[config.mk]
export PLATFORM = asap7
export DESIGN_NAME = student_fir_mc_sched
export DESIGN_NICKNAME = d
export VERILOG_FILES = /design/src/rtl/student_fir_mc_sched.sv
export SDC_FILE = /design/constraint.sdc
export NUM_CORES = 1
export LEC_CHECK = 0
export ABC_AREA = 1
export BUFFER_PORTS_ARGS = -buffer_cell BUFx2_ASAP7_75t_R
export CORE_MARGIN = 1.2
export CORE_UTILIZATION = 50
export CORNER = WC
export DETAILED_ROUTE_END_ITERATION = 16
export PLACE_DENSITY_LB_ADDON = 0.08
export SYNTH_ARGS = -nofsm -noshare
export SYNTH_HDL_FRONTEND = slang
export SYNTH_SLANG_ARGS = --single-unit
export TNS_END_PERCENT = 10
[constraint.sdc]
# times in ps, capacitances in fF
create_clock -name clk_i -period 770 [get_ports clk_i]
set_input_delay 38.5 -clock clk_i [delete_from_list [all_inputs] [get_ports clk_i]]
set_output_delay 38.5 -clock clk_i [all_outputs]
set_load 2 [all_outputs]
[src/rtl/student_fir_mc_sched.sv]
// student_fir_mc_sched: round-robin multi-channel sample scheduler in front of one FIR core
module student_fir_mc_sched #(
  parameter int NumCh          = 2,
  parameter int DataSize       = 16,
  parameter int DataSizeFirOut = 24,
  parameter int CntWidth       = 16,
  parameter int TimeoutCycles  = 4096
) (
  input  logic                            clk_i,
  input  logic                            rst_ni,
  input  logic [NumCh-1:0]                ch_valid_i,
  input  logic [NumCh*DataSize-1:0]       ch_sample_i,
  input  logic                            clear_i,
  output logic                            fir_valid_strobe_o,
  output logic [DataSize-1:0]             fir_sample_o,
  input  logic                            fir_valid_strobe_i,
  input  logic [DataSizeFirOut-1:0]       fir_y_i,
  output logic [NumCh*DataSizeFirOut-1:0] y_o,
  output logic [NumCh-1:0]                y_valid_o,
  output logic                            busy_o,
  output logic [NumCh-1:0]                overrun_o,
  output logic                            timeout_o,
  output logic [CntWidth-1:0]             latency_o,
  output logic [CntWidth-1:0]             max_latency_o
);
  localparam int PW = NumCh > 1 ? $clog2(NumCh) : 1;
  typedef enum logic [1:0] {IDLE, ISSUE, WAIT} state_e;
  state_e                          state_q, state_d;
  logic [NumCh*DataSize-1:0]       hold_q, hold_d;
  logic [NumCh-1:0]                pend_q, pend_d, ovr_q, ovr_d, yv_q, yv_d, issue_mask;
  logic [PW-1:0]                   rr_q, rr_d, sel_q, sel_d, nsel, sel_nxt, idx;
  logic [CntWidth-1:0]             lat_q, lat_d, latency_q, latency_d, max_q, max_d;
  logic [DataSize-1:0]             last_q, last_d;
  logic [NumCh*DataSizeFirOut-1:0] y_q, y_d;
  logic                            to_q, to_d;

  // the channel being issued this cycle may be re-strobed without counting as an overrun
  assign issue_mask = state_q == ISSUE ? NumCh'(1) << sel_q : '0;
  assign pend_d     = (pend_q & ~issue_mask) | ch_valid_i;
  assign sel_nxt    = sel_q == PW'(NumCh - 1) ? '0 : sel_q + 1'b1;

  // sample capture: the newest strobed sample overwrites the channel's hold register
  always_comb begin
    hold_d = hold_q;
    for (int c = 0; c < NumCh; c++)
      if (ch_valid_i[c]) hold_d[c*DataSize +: DataSize] = ch_sample_i[c*DataSize +: DataSize];
  end

  // round-robin pick: first pending channel at or above rr_q, wrapping around
  always_comb begin
    nsel = rr_q;
    idx  = '0;
    for (int i = NumCh - 1; i >= 0; i--) begin
      idx = PW'((int'(rr_q) + i) % NumCh);
      if (pend_q[idx]) nsel = idx;
    end
  end

  // dispatch FSM: issue, wait for the FIR answer or give up, route the result to its channel
  always_comb begin
    state_d   = state_q;
    sel_d     = sel_q;
    rr_d      = rr_q;
    lat_d     = lat_q;
    last_d    = last_q;
    y_d       = y_q;
    yv_d      = '0;
    latency_d = latency_q;
    max_d     = clear_i ? '0 : max_q;
    to_d      = to_q & ~clear_i;
    ovr_d     = (clear_i ? '0 : ovr_q) | (ch_valid_i & pend_q & ~issue_mask);
    case (state_q)
      IDLE: if (|pend_q) begin
        sel_d   = nsel;
        state_d = ISSUE;
      end
      ISSUE: begin
        last_d  = hold_q[sel_q*DataSize +: DataSize];
        lat_d   = CntWidth'(1);
        state_d = WAIT;
      end
      WAIT: if (fir_valid_strobe_i) begin
        y_d[sel_q*DataSizeFirOut +: DataSizeFirOut] = fir_y_i;
        yv_d[sel_q] = 1'b1;
        latency_d   = lat_q;
        max_d       = (clear_i || lat_q > max_q) ? lat_q : max_q;
        rr_d        = sel_nxt;
        state_d     = IDLE;
      end else if (lat_q == CntWidth'(TimeoutCycles)) begin
        to_d    = 1'b1;
        rr_d    = sel_nxt;
        state_d = IDLE;
      end else begin
        lat_d = &lat_q ? lat_q : lat_q + 1'b1;
      end
      default: state_d = IDLE;
    endcase
  end

  // state and datapath registers
  always_ff @(posedge clk_i or negedge rst_ni) begin
    if (!rst_ni) begin
      state_q   <= IDLE;
      hold_q    <= '0;
      pend_q    <= '0;
      ovr_q     <= '0;
      yv_q      <= '0;
      rr_q      <= '0;
      sel_q     <= '0;
      lat_q     <= '0;
      latency_q <= '0;
      max_q     <= '0;
      last_q    <= '0;
      y_q       <= '0;
      to_q      <= 1'b0;
    end else begin
      state_q   <= state_d;
      hold_q    <= hold_d;
      pend_q    <= pend_d;
      ovr_q     <= ovr_d;
      yv_q      <= yv_d;
      rr_q      <= rr_d;
      sel_q     <= sel_d;
      lat_q     <= lat_d;
      latency_q <= latency_d;
      max_q     <= max_d;
      last_q    <= last_d;
      y_q       <= y_d;
      to_q      <= to_d;
    end
  end

  assign fir_valid_strobe_o = state_q == ISSUE;
  assign fir_sample_o       = state_q == ISSUE ? hold_q[sel_q*DataSize +: DataSize] : last_q;
  assign y_o                = y_q;
  assign y_valid_o          = yv_q;
  assign busy_o             = state_q != IDLE;
  assign overrun_o          = ovr_q;
  assign timeout_o          = to_q;
  assign latency_o          = latency_q;
  assign max_latency_o      = max_q;
endmodule

[asap7_excerpts/config.mk]
# From asap7/config.mk (excerpt)
# A value set with ?= is a default, which the design's own settings replace.
export DONT_USE_CELLS          = *x1p*_ASAP7* *xp*_ASAP7*
export DONT_USE_CELLS          += SDF* ICG*
export PLACE_DENSITY ?= 0.60
export MIN_ROUTING_LAYER       ?= M2
export MIN_CLK_ROUTING_LAYER   ?= M4
export MAX_ROUTING_LAYER       ?= M7
[asap7_excerpts/tech.lef]
# From asap7/lef/asap7_tech_1x_201209.lef (excerpt)
LAYER M1
  TYPE ROUTING ;
  DIRECTION VERTICAL ;
  PITCH 0.036 ;
  WIDTH 0.018 ;
END M1
LAYER M2
  TYPE ROUTING ;
  DIRECTION HORIZONTAL ;
  WIDTH 0.018 ;
  PITCH 0.045 0.036 ;
END M2
LAYER M3
  TYPE ROUTING ;
  DIRECTION VERTICAL ;
  PITCH 0.036 ;
  WIDTH 0.018 ;
END M3
LAYER M4
  TYPE ROUTING ;
  DIRECTION HORIZONTAL ;
  PITCH 0.048 ;
  WIDTH 0.024 ;
END M4
LAYER M5
  TYPE ROUTING ;
  DIRECTION VERTICAL ;
  PITCH 0.048 ;
  WIDTH 0.024 ;
END M5
LAYER M6
  TYPE ROUTING ;
  DIRECTION HORIZONTAL ;
  PITCH 0.064 ;
  WIDTH 0.032 ;
END M6
LAYER M7
  TYPE ROUTING ;
  DIRECTION VERTICAL ;
  PITCH 0.064 ;
  WIDTH 0.032 ;
  TYPE ROUTING ;
  DIRECTION VERTICAL ;
END M7
# From asap7/lef/asap7sc7p5t_28_R_1x_220121a.lef (excerpt)
SITE asap7sc7p5t
  CLASS CORE ;
  SIZE 0.054 BY 0.270 ;
END asap7sc7p5t
[asap7_excerpts/setRC.tcl]
# From asap7/setRC.tcl (excerpt)
# kohm/um and fF/um, for estimates until the routed wires are extracted.
set_layer_rc -layer M2 -resistance 4.62311E-02 -capacitance 1.84542E-01
set_layer_rc -layer M3 -resistance 3.63251E-02 -capacitance 1.53955E-01
set_layer_rc -layer M4 -resistance 2.03083E-02 -capacitance 1.89434E-01
set_layer_rc -layer M5 -resistance 1.93005E-02 -capacitance 1.71593E-01
set_layer_rc -layer M6 -resistance 1.18619E-02 -capacitance 1.76146E-01
set_layer_rc -layer M7 -resistance 1.25311E-02 -capacitance 1.47030E-01
set_wire_rc -signal -resistance 3.23151E-02 -capacitance 1.73323E-01
set_wire_rc -clock -resistance 5.13971E-02 -capacitance 1.44549E-01
[asap7_excerpts/cells.lib]
/* An excerpt, not the whole library; the values are those that the flow read. It holds, for a
   selection of cell families, the type with the most instances after synthesis of the first run.
   Some cells of the worst setup path after layout of the first run are included. Some of that
   path's arcs have their delay table, with only the index points near the path's slews and loads.
   Where several tables fit an arc's edges, the slowest sets its delay; tables that set no delay on
   this path are left out. Units and nominal conditions, the same in each file, are given once.
   Everything else is left out. */
/* asap7/lib/NLDM/asap7sc7p5t_AO_RVT_SS_nldm_211120.lib.gz */
library (asap7sc7p5t_AO_RVT_SS_nldm_211120) {
  delay_model : table_lookup;
  capacitive_load_unit (1,ff);
  leakage_power_unit : "1pW";
  time_unit : "1ps";
  voltage_unit : "1V";
  nom_temperature : 100;
  nom_voltage : 0.63;
  operating_conditions (PVT_0P63V_100C) {
    process : 1;
    temperature : 100;
    voltage : 0.63;
  }
  lu_table_template (delay_template_7x7_x1) {
    variable_1 : input_net_transition;
    variable_2 : total_output_net_capacitance;
  }
  cell (AO221x1_ASAP7_75t_R) {
    area : 0.1458;
    pin (Y) {
      direction : output;
      function : "(A1 * A2) + (B1 * B2) + (C)";
      timing () {
        related_pin : "C";
        timing_sense : positive_unate;
        timing_type : combinational;
        when : "(A1 * !A2 * B1 * !B2)";
        cell_fall (delay_template_7x7_x1) {
          index_1 ("20, 40, 80");
          index_2 ("0.72, 1.44, 2.88");
          values ( \
            "47.9478, 53.4969, 62.5718", \
            "52.3965, 57.9364, 67.005", \
            "60.3718, 66.1051, 75.2431" \
          );
        }
      }
    }
    pin (A1) {
      direction : input;
      capacitance : 0.437155;
    }
    pin (A2) {
      direction : input;
      capacitance : 0.404668;
    }
    pin (B1) {
      direction : input;
      capacitance : 0.483656;
    }
    pin (B2) {
      direction : input;
      capacitance : 0.451061;
    }
    pin (C) {
      direction : input;
      capacitance : 0.447895;
    }
  }
}
/* asap7/lib/NLDM/asap7sc7p5t_INVBUF_RVT_SS_nldm_220122.lib.gz */
library (asap7sc7p5t_INVBUF_RVT_SS_nldm_211120) {
  lu_table_template (delay_template_7x7_x1) {
    variable_1 : input_net_transition;
    variable_2 : total_output_net_capacitance;
  }
  cell (BUFx6f_ASAP7_75t_R) {
    area : 0.1458;
    pin (Y) {
      direction : output;
      function : "A";
      timing () {
        related_pin : "A";
        timing_sense : positive_unate;
        timing_type : combinational;
        cell_rise (delay_template_7x7_x1) {
          index_1 ("160, 320");
          index_2 ("23.04, 46.08");
          values ( \
            "79.146, 104.113", \
            "97.9026, 122.668" \
          );
        }
      }
    }
    pin (A) {
      direction : input;
      capacitance : 1.11924;
    }
  }
  cell (INVx1_ASAP7_75t_R) {
    area : 0.04374;
    leakage_power () {
      value : 707.158;
    }
    pin (Y) {
      direction : output;
      function : "!A";
      timing () {
        related_pin : "A";
        timing_sense : negative_unate;
        timing_type : combinational;
        cell_fall (delay_template_7x7_x1) {
          index_1 ("20, 40, 80");
          index_2 ("0.72, 1.44, 2.88");
          values ( \
            "13.3213, 17.2632, 24.2587", \
            "17.9629, 23.5335, 31.9242", \
            "24.2246, 32.2549, 44.0278" \
          );
        }
      }
    }
    pin (A) {
      direction : input;
      capacitance : 0.578766;
    }
  }
}
/* asap7/lib/NLDM/asap7sc7p5t_SEQ_RVT_SS_nldm_220123.lib */
library (asap7sc7p5t_SEQ_RVT_SS_nldm_220123) {
  lu_table_template (delay_template_7x7) {
    variable_1 : input_net_transition;
    variable_2 : total_output_net_capacitance;
  }
  cell (DFFASRHQNx1_ASAP7_75t_R) {
    area : 0.37908;
    leakage_power () {
      value : 4004.39;
    }
    pin (QN) {
      direction : output;
      function : "IQN";
      timing () {
        related_pin : "CLK";
        timing_sense : non_unate;
        timing_type : rising_edge;
        cell_rise (delay_template_7x7) {
          index_1 ("10, 20, 40");
          index_2 ("1.44, 2.88, 5.76");
          values ( \
            "85.3986, 98.8772, 121.191", \
            "89.1247, 102.605, 124.919", \
            "96.0466, 109.524, 131.846" \
          );
        }
      }
    }
    pin (CLK) {
      direction : input;
      capacitance : 0.433982;
    }
    pin (D) {
      direction : input;
      capacitance : 0.527811;
    }
    pin (RESETN) {
      direction : input;
      capacitance : 0.704025;
    }
    pin (SETN) {
      direction : input;
      capacitance : 1.02641;
    }
    ff (IQN,IQNN) {
      clear : "!SETN";
      clocked_on : "CLK";
      next_state : "!D";
      preset : "!RESETN";
    }
  }
}
/* asap7/lib/NLDM/asap7sc7p5t_SIMPLE_RVT_SS_nldm_211120.lib.gz */
library (asap7sc7p5t_SIMPLE_RVT_SS_nldm_211120) {
  lu_table_template (delay_template_7x7_x1) {
    variable_1 : input_net_transition;
    variable_2 : total_output_net_capacitance;
  }
  cell (NOR2x1_ASAP7_75t_R) {
    area : 0.08748;
    leakage_power () {
      value : 1352.53;
    }
    pin (Y) {
      direction : output;
      function : "(!A * !B)";
      timing () {
        related_pin : "B";
        timing_sense : negative_unate;
        timing_type : combinational;
        cell_fall (delay_template_7x7_x1) {
          index_1 ("20, 40, 80");
          index_2 ("0.72, 1.44");
          values ( \
            "15.4593, 19.281", \
            "20.5977, 25.8017", \
            "27.8939, 35.2207" \
          );
        }
      }
    }
    pin (A) {
      direction : input;
      capacitance : 0.940205;
    }
    pin (B) {
      direction : input;
      capacitance : 0.955654;
    }
  }
}
Word-level counts from Yosys, hierarchy flattened
Cells that the tools add are included.

operators by class
  add/sub/neg operators = 4
  multiply operators = 1
  magnitude comparators = 5
  eq/ne operators = 9
  shifts and indexed selects = 4
  multiplexer cells = 32
  bitwise logic cells = 8
  reduce and logical (&&, ||, !) cells = 13

operators with widths
  operator                    number
  $mux W16                    8
  $bwmux W48                  1
  $shift A24 B34 Y48 const A  1
  $shiftx A24 B34 Y48         1
  $neg A6 Y34                 1
  $pmux W16 S2                1
  $shiftx A32 B6 Y16          1
  $add A16 B1 Y16 const B     1
  $eq A16 B13 Y1 const B      1
  $gt A16 B16 Y1              1
  $reduce_and A16 Y1          1
  $mux W2                     7
  $mux W1                     13
  $ne A2 B2 Y1 const B        4
  $reduce_and A2 Y1           4
  $and A2 B2 Y2               3
  $lt A1 B2 Y1 const B        3
  $ne A3 B3 Y1 const B        2
  $pmux W2 S3                 1
  $reduce_bool A2 Y1          3
  $or A2 B2 Y2                2
  $reduce_and A4 Y1           1
  $mul A1 B2 Y3 const B       1
  $add A1 B1 Y1 const B       2
  12 further kinds            12

storage, ports and cells
  register bits after elaboration = 155
  output and inout port bits = 103
  logic and storage cells = 90

Depth between registers and ports, before layout
Gate-level depths: netlist of the first run.

  depth in word-level cells = 6
  mapped depth = 12
  gate-level depth less buffers = 10

Worst setup path before layout of the first run
No wires, ideal clock.

  path type = register to register
  from = register lat_q[2]
  to = register lat_q[10]
  setup time = 40.3 ps
  arrival time = 445.7 ps
  setup slack = 284.0 ps
  stages on the path, launching flop included = 10
  cells stage by stage = DFFASRHQNx1 > NOR2x2 > NAND2x2 > NOR3x2 > NAND3x2 > NOR3x1 > AOI21x1 > BUFx4f > OAI21x1 > OAI21x1

between the ends
  cells in the longest elaborated chain, start to end = 5
  elaborated cells between the ends (all ways) = 10
  classes of those cells = 1 x add/sub; 3 x eq/ne; 4 x mux; 2 x reduce/logical

RTL lines
  item                    line  RTL
  start, declared         32    logic [CntWidth-1:0] lat_q, lat_d, latency_q, latency_d, max_q, max_d;
  start signal, assigned  124   lat_q <= lat_d;
  $add A16 B1 Y16         94    lat_d = &lat_q ? lat_q : lat_q + 1'b1;
  $mux W16                94
  $mux W16                89    end else if (lat_q == CntWidth'(TimeoutCycles)) begin
  $mux W16                82    WAIT: if (fir_valid_strobe_i) begin
  $pmux W16 S2            72    case (state_q)

Parallel ways exist; a longest one is shown, timed or not. The select of a mux whose other input is x is not followed.
A chain may end at the register's enable or synchronous reset.

Worst setup path in the final report of the first run
  from = register state_q[1]
  to = output port fir_sample_o[11]

between the ends
  cells in the longest elaborated chain, start to end = 2

RTL lines
  item                    line  RTL
  start, declared         28    state_e state_q, state_d;
  start signal, assigned  117   state_q <= state_d;
  $eq A2 B1 Y1            134   assign fir_sample_o = state_q == ISSUE ? hold_q[sel_q*DataSize +: DataSize] : last_q;
  $mux W16                n/a
  end, declared           15    output logic [DataSize-1:0] fir_sample_o,

No other way between the ends.

Use of the excerpt's cells after synthesis of the first run
cells by type
  cell type                      number  total area (um2)
  DFFASRHQNx1                    155     58.757
  INVx1                          145     6.342
  NOR2x1                         128     11.197
  AO221x1                        16      2.333
  BUFx6f                         9       1.312
  types not in the excerpt (30)  397     41.101
  total                          850     121.043

Worst setup path after layout of the first run, arc by arc
Extracted parasitics: loads include the wires, and delays are computed at the effective capacitance, not at the whole load.

start of the path
  path type = register to output
  launch clock arrival = 123.8 ps

arc by arc
  cell type    pins     edges       input wire delay (ps)  input transition (ps)  load capacitance (fF)  arc delay (ps)
  DFFASRHQNx1  CLK->QN  rise->rise  0.0                    25.2                   3.61                   109.9
  INVx1        A->Y     rise->fall  0.3                    73.7                   2.77                   41.2
  NOR2x1       B->Y     fall->rise  0.2                    45.2                   14.65                  111.7
  BUFx6f       A->Y     rise->rise  0.9                    224.3                  24.88                  87.0
  NOR2x1       B->Y     rise->fall  3.8                    73.0                   0.70                   26.4
  AO221x1      C->Y     fall->fall  0.1                    25.0                   1.66                   55.9
  BUFx2        A->Y     fall->fall  0.2                    31.2                   2.34                   39.7

at the end point
  arrival time = 601.1 ps
  required time = 731.5 ps
  setup slack = 130.4 ps

==> flow_metrics.tcl, run 1 <==
set metrics [dict create \
    first_global_vias 8370 \
    max_slew_margin_pct 19.1 \
    endpoint_kind "output port" \
    rsz0062_at_grt "false" \
    clk_latency_ps 126 \
    path_cells "INVx1 > NOR2x1 > BUFx6f > NOR2x1 > AO221x1 > BUFx2" \
    grt_overflow 0 \
    path_class "reg -> out" \
    worst_setup_path_start_kind "register" \
    core_area_um2 239 \
    maxSlewViolCount 0 \
    ys_types 35 \
    port_buffers 164 \
    finalCritPeriodShare_pct 83.1 \
    dr.pass1.iters 4 \
    worst_slew_pin_slew_ps 259 \
    cts_root_buffer "BUFx4" \
    synth.most_common_cell "DFFASRHQNx1" \
    die_width_um 18.0 \
    clock_tree.buffer_depth 2 \
    cpMostUsedCell "NOR2x1" \
    status "completed" \
    synth_commonest_cells "DFFASRHQNx1, INVx1, NOR2x1" \
    cp_data_arrival_time_ps 601 \
    postRouteAntennaNets 0 \
    cpMaxStageDelayCell "NOR2x1" \
    cts_tree "built" \
    swShare_pct 39.3 \
    yosysTopAreaCell "DFFASRHQNx1" \
    ys.flop_type "DFFASRHQNx1" \
    fmax_mhz 1560 \
    area_growth_pct 31.8 \
    p_clk_share_pct 22.3 \
    grt_max_degree 82 \
    ys_top_cells_by_area "DFFASRHQNx1, NOR2x1, AO21x1" \
    p_int_mw 0.481 \
    globalplace.congestion 0.551 \
    synth_top_area_share_pct 48.5 \
    p_leak_nw 1600 \
    vias_per_cell 6.04 \
    grt_pass1_wl_mm 4.06 \
    cap_violations 0 \
    antenna_cells 0 \
    p_total_mw 0.795 \
    wl_per_cell_um 1.71 \
    combPwrFrac_pct 44.2 \
    h-tree-depth 4 \
    slowest_delay_ps 112 \
    synth.avg_cell_area_um2 0.142 \
    async_flop_share_pct 100 \
    initial_utilization_pct 50.7 \
    hold_viol_final 0 \
    nNetsFinal 1403 \
    clock-sinks 155 \
    irDropWorstVdd_mv 2.63 \
    drive_above_1_share_pct 35.0 \
    p_sw_mw 0.312 \
    cts_inserted_buffers 17 \
    routed_wl_mm 2.51 \
    drt-initial-drc-count 150 \
    grt.total_usage_pct 9.54 \
    setup-violations-final 0 \
    drc 0 \
    syn_inst 850 \
    crit_fanout 21 \
    num_io_pins 165 \
    required_ps 732 \
    ys_seq_elements 155 \
    finClkSkew_ps 8.59 \
    die_area_um2 323 \
    clkSlewWorstSetupHoldPaths_ps 27 \
    fin_crit_ps 640 \
    vias 8862 \
    hold_path.class "in -> async" \
    power.density_nw_per_um2 4980 \
    yosysWarnings 1 \
    seq_power_share_pct 33.5 \
    fp.dieH_um 18.0 \
    std_cell_rows 57 \
    syn_area_um2 121 \
    yosysSeqAreaShare_pct 48.5 \
    fin_setup_tns_ps 0 \
    hpwlAfterDp_mm 1.67 \
]
[state kept, by name, summed over array words and instances (netlist names)]
name,cells
hold_q,32
last_q,16
lat_q,16
latency_o,16
max_latency_o,16
overrun_o,2
pend_q,2
rr_q,1
sel_q,1
state_q,2
timeout_o,1
y_o,48
y_valid_o,2
[layout make-up]
type,count,area (um^2)
clock buffers,20,3.95
clock inverters,12,2.26
fillers,1282,79.0
inverters,164,7.51
multi-input cells,478,49.5
flip-flops and latches,155,58.8
well taps,114,3.32
tie cells,155,6.78
repair buffers,370,27.4
[worst paths after layout]
path	startpoint	end	slack, ps	cells past startpoint
hold / removal	rst_ni	y_o[14]	13	5
max in group asynchronous	rst_ni	overrun_o[0]	667	5
min in group clk_i	ch_valid_i[0]	pend_q[0]	15	2
hold reg to reg	pend_q[1]	state_q[0]	98	2
setup reg to reg	state_q[0]	y_o[39]	165	8
setup / recovery	state_q[1]	fir_sample_o[11]	130	6
[placed cells by master, fill, tap and decap left out, types with 3 or more instances in the layout]
cell type	synthesis	routed
BUFx2	34	363
DFFASRHQNx1	155	155
TIEHIx1	1	155
INVx1	145	145
NOR2x1	128	128
AO21x1	117	117
OAI21x1	53	53
NAND2x1	41	41
AND3x1	32	32
NAND2x2	27	27
BUFx10	0	18
AO221x1	16	16
INVx2	15	15
AOI21x1	10	10
NOR2x2	7	7
XNOR2x1	7	7
MAJx2	6	6
AO32x1	5	5
NAND3x1	5	5
OA21x2	5	5
INVx6	0	5
INVx3	4	4
AND4x1	3	3
NOR3x1	3	3
BUFx6f	9	3
[what timing repair did]
action | CTS | global route
setup buffers | 0 | 0
hold buffers | 197 | 0
endpoints found under the hold margin | 155 | 0
[through the flow]
step	hold slack [ps]	area, um^2	setup slack (ps)	util, %	std cells
after global routing	10.6	159	100	66.9	1468
after detailed placement	69.8	139	192	58.2	1239
after CTS	9.47	159	123	66.9	1468
final	13.1	159	130	66.9	1468
after global placement	67.9	139	197	58.2	1239
after floorplan	10.3	128	284	-	1004
[power by group through the flow]
stage | clock (mW) | sequential, mW | combinational, mW
after floorplan | 0 | 0.264 | 0.248
after global placement | 0 | 0.269 | 0.320
after detailed placement | 0 | 0.269 | 0.322
after CTS | 0.179 | 0.266 | 0.353
after global routing | 0.186 | 0.270 | 0.373
final | 0.177 | 0.266 | 0.351
[logic make-up after synthesis]
kind of cell / synth area share, %
other: 0.0361
buffers and inverters: 10.5
AND/OR/NAND/NOR: 21.0
AO/OA/AOI/OAI: 17.7
flip-flops: 48.5
adder cells (fa/ha/maj): 0.650
XOR/XNOR: 1.57
[worst max-delay path: cells and delay by family, from the launching register on]
kind,cells,cell delay [ps]
buf+inv,3,168
flops,1,110
simple gates,2,138
compound gates,1,56
[layer usage]
layer / track usage [%] / vias to the layer above / routed length [um]
M6: 0 / 0 / 0
M2: 22.1 / 4808 / 953
M1: - / 3465 / -
M7: 0 / - / 0
M4: 2.95 / 112 / 231
M5: 2.44 / 0 / 82
M3: 19.3 / 477 / 1250
Power figures use the tool's default switching activity.
==> inputs of run 2 (changes only) <==
--- a/config.mk
+++ b/config.mk
@@ -5,7 +5,7 @@
 export SDC_FILE = /design/constraint.sdc
 export NUM_CORES = 1
 export LEC_CHECK = 0
-export ABC_AREA = 1
+export ABC_AREA = 0
 export BUFFER_PORTS_ARGS = -buffer_cell BUFx2_ASAP7_75t_R
 export CORE_MARGIN = 1.2
 export CORE_UTILIZATION = 50
==> constraint.sdc (replaced) <==
# times in ps, capacitances in fF
create_clock -name clk_i -period 540 [get_ports clk_i]
set_input_delay 27 -clock clk_i [delete_from_list [all_inputs] [get_ports clk_i]]
set_output_delay 27 -clock clk_i [all_outputs]
set_load 2 [all_outputs]
==> run 2 against run 1 <==
Effect of this change:
- the flow now finishes with violations (setup timing)
- sequential power is 46% higher
- worst hold slack got worse by 9.8 ps
- critical path depth up 3
- synthesized cell count shrank 2.6%
- utilization increased by 2.4 points
- critical path type is now reg -> reg
- design area fell by 2.1%
- setup slack lost 130 ps
- count of clock-buffer cells in the layout unchanged
==> flow_metrics.tcl, run 2 <==
set metrics [dict create \
    core_area_um2 225 \
    p_leak_nw 1600 \
    maxSlewViolCount 0 \
    cap_violations 0 \
    hold_viol_final 0 \
    routed_wl_mm 2.76 \
    worst_setup_path_start_kind "register" \
    yosysSeqAreaShare_pct 50.4 \
    mostFrequentLayoutCell "BUFx2" \
    slowest_delay_ps 87 \
    clock-sinks 155 \
    drc 0 \
    vias_per_cell 6.48 \
    grt_pass1_wl_mm 4.32 \
    whs_ps 3.36 \
    cpMaxStageDelayCell "DFFASRHQNx1" \
    final_cell_mix "BUFx2, DFFASRHQNx1, TIEHIx1" \
    die_area_um2 312 \
    num_io_pins 165 \
    synth.most_common_cell "DFFASRHQNx1" \
    std_cell_rows 55 \
    port_buffers 164 \
    setup_slack_ps -0.0392 \
    ys_types 32 \
    ys.flop_type "DFFASRHQNx1" \
    power.density_nw_per_um2 7670 \
    hold_path.class "in -> async" \
    grt_max_degree 93 \
    worst_slew_pin_slew_ps 237 \
    endpoint_kind "register" \
    synth_top_area_share_pct 50.4 \
    dr.pass1.iters 4 \
    finalCritPeriodShare_pct 100 \
    max_slew_margin_pct 25.9 \
    failed_checks "setup timing" \
    initial_utilization_pct 51.7 \
    path_cells "BUFx2 > XNOR2x2 > AND2x2 > OA211x2 > OA21x2 > OR4x1 > BUFx6f > AND3x1 > OR4x1" \
    status "complete, but fails checks" \
    async_flop_share_pct 100 \
    setup-violations-final 1 \
    cts_root_buffer "BUFx4" \
    cpMostUsedCell "OR4x1" \
    dpl_worst_slack_ps 8.31 \
    yosysTopAreaCell "DFFASRHQNx1" \
    cts_inserted_buffers 17 \
    ys_top_cells_by_area "DFFASRHQNx1, AO21x1, INVx1" \
    largest_reg_flops 48 \
    ys_seq_elements 155 \
    finClkSkew_ps 8.80 \
    synth_commonest_cells "DFFASRHQNx1, INVx1, AO21x1" \
    area_growth_pct 34.0 \
    fp.dieH_um 17.7 \
    critPathTopFamily "simple AND/OR/NAND/NOR gates" \
    path_class "reg -> reg" \
    cp.buffers_inverters 2 \
    syn_inst 828 \
    die_width_um 17.7 \
    first_global_vias 8628 \
    cts_tree "built" \
    yosysWarnings 1 \
    postRouteAntennaNets 0 \
    antenna_cells 0 \
    irDropWorstVdd_mv 3.76 \
    fin_setup_tns_ps -0.0392 \
    h-tree-depth 4 \
    crit_fanout 22 \
    wl_per_cell_um 1.90 \
    cp_data_arrival_time_ps 652 \
    globalplace.congestion 0.579 \
    drt-initial-drc-count 245 \
    p_total_mw 1.20 \
    clkSlewWorstSetupHoldPaths_ps 24 \
    syn_area_um2 116 \
    drive_above_1_share_pct 39.4 \
    clock_tree.buffer_depth 2 \
    nNetsFinal 1390 \
    fmax_mhz 1850 \
    rsz0062_at_grt "true" \
    hpwlAfterDp_mm 1.82 \
    grt_overflow 0 \
    synth.avg_cell_area_um2 0.141 \
    grt.total_usage_pct 10.8 \
    required_ps 652 \
    vias 9407 \
    clk_latency_ps 125 \
    fin_crit_ps 540 \
]
## run 2: changes by cell type after synthesis, sizes merged, moves of 14 or more
cell   before  now
OAI22       0   16
OA211       0   19
NOR2      135   41
OAI21      53    5
OA21        5   29
BUF        52   72
AND3       33   49
AND2        2   22
AO221      16    2
NAND2      68   44
OR3         0   26
INV       164  147
## run 2: cell type report
class,count,area [um^2]
Clock buffer,20,3.85
Clock inverter,12,1.87
Fill cell,1222,69.2
Inverter,147,6.52
Multi-Input combinational cell,453,45.5
Sequential cell,155,58.8
Tap cell,110,3.21
Tie cell,155,6.78
Timing Repair Buffer,399,29.6
## run 2: cells by family (layout without fill, tap and decap cells)
| logic type | count (synthesis) | after routing | share of synthesized area (%) |
|---|---|---|---|
| AOI/OAI and AO/OA | 211 | 211 | 18.3 |
| and+or+nand+nor | 225 | 225 | 18.4 |
| other | 1 | 155 | 0.0375 |
| DFF | 155 | 155 | 50.4 |
| adders and majority gates | 1 | 1 | 0.113 |
| buffers and inverters | 219 | 578 | 10.5 |
| xor gates and xnor gates | 16 | 16 | 2.20 |
## run 2: through the flow
step	instances	area, um^2	utilization [%]
after global routing	1451	156	69.3
after detailed placement	1237	137	60.7
after floorplan	982	123	-
after CTS	1448	156	69.1
final	1451	156	69.3
after global placement	1237	137	60.7
## run 2: where the power goes
part	internal, mW	total [mW]	switching (mW)
sequential	0.351	0.389	0.0382
clock	0.127	0.240	0.113
combinational	0.266	0.568	0.301
total	0.743	1.20	0.452
## run 2: repair_timing
| action | 4_1_cts | 5_1_grt |
|---|---|---|
| hold buffers | 178 | 2 |
| endpoints found under the setup margin | 16 | 32 |
| endpoints found under the hold margin | 176 | 2 |
| gates cloned | 0 | 0 |
| setup buffers | 1 | 1 |
| pin swaps | 0 | 0 |
## run 2: routing by layer
layer | track usage [%] | routed length [um] | vias up
M1 | - | - | 3519
M5 | 2.21 | 92 | 2
M6 | 0 | 0 | 0
M3 | 21.3 | 1290 | 684
M2 | 26.2 | 994 | 5103
M7 | 0 | 0 | -
M4 | 3.40 | 382 | 99
## run 2: worst reg2reg max path: stages (launching register included)
cell and delay [ps]:
DFFASRHQNx1 87, BUFx2 51, XNOR2x2 60, AND2x2 31
OA211x2 56, OA21x2 39, OR4x1 61, BUFx6f 49
AND3x1 44, OR4x1 51
## run 2: worst paths after layout
check | start | to | slack (ps) | cells past startpoint
setup / recovery | lat_q[2] | max_latency_o[0] | -0.04 | 9
hold / removal | rst_ni | hold_q[12] | 3 | 5
setup reg to reg | lat_q[2] | max_latency_o[0] | -0.04 | 9
hold reg to reg | overrun_o[0] | overrun_o[0] | 83 | 1
max in group asynchronous | rst_ni | y_o[35] | 442 | 5
min in group clk_i | fir_y_i[1] | y_o[1] | 5 | 5
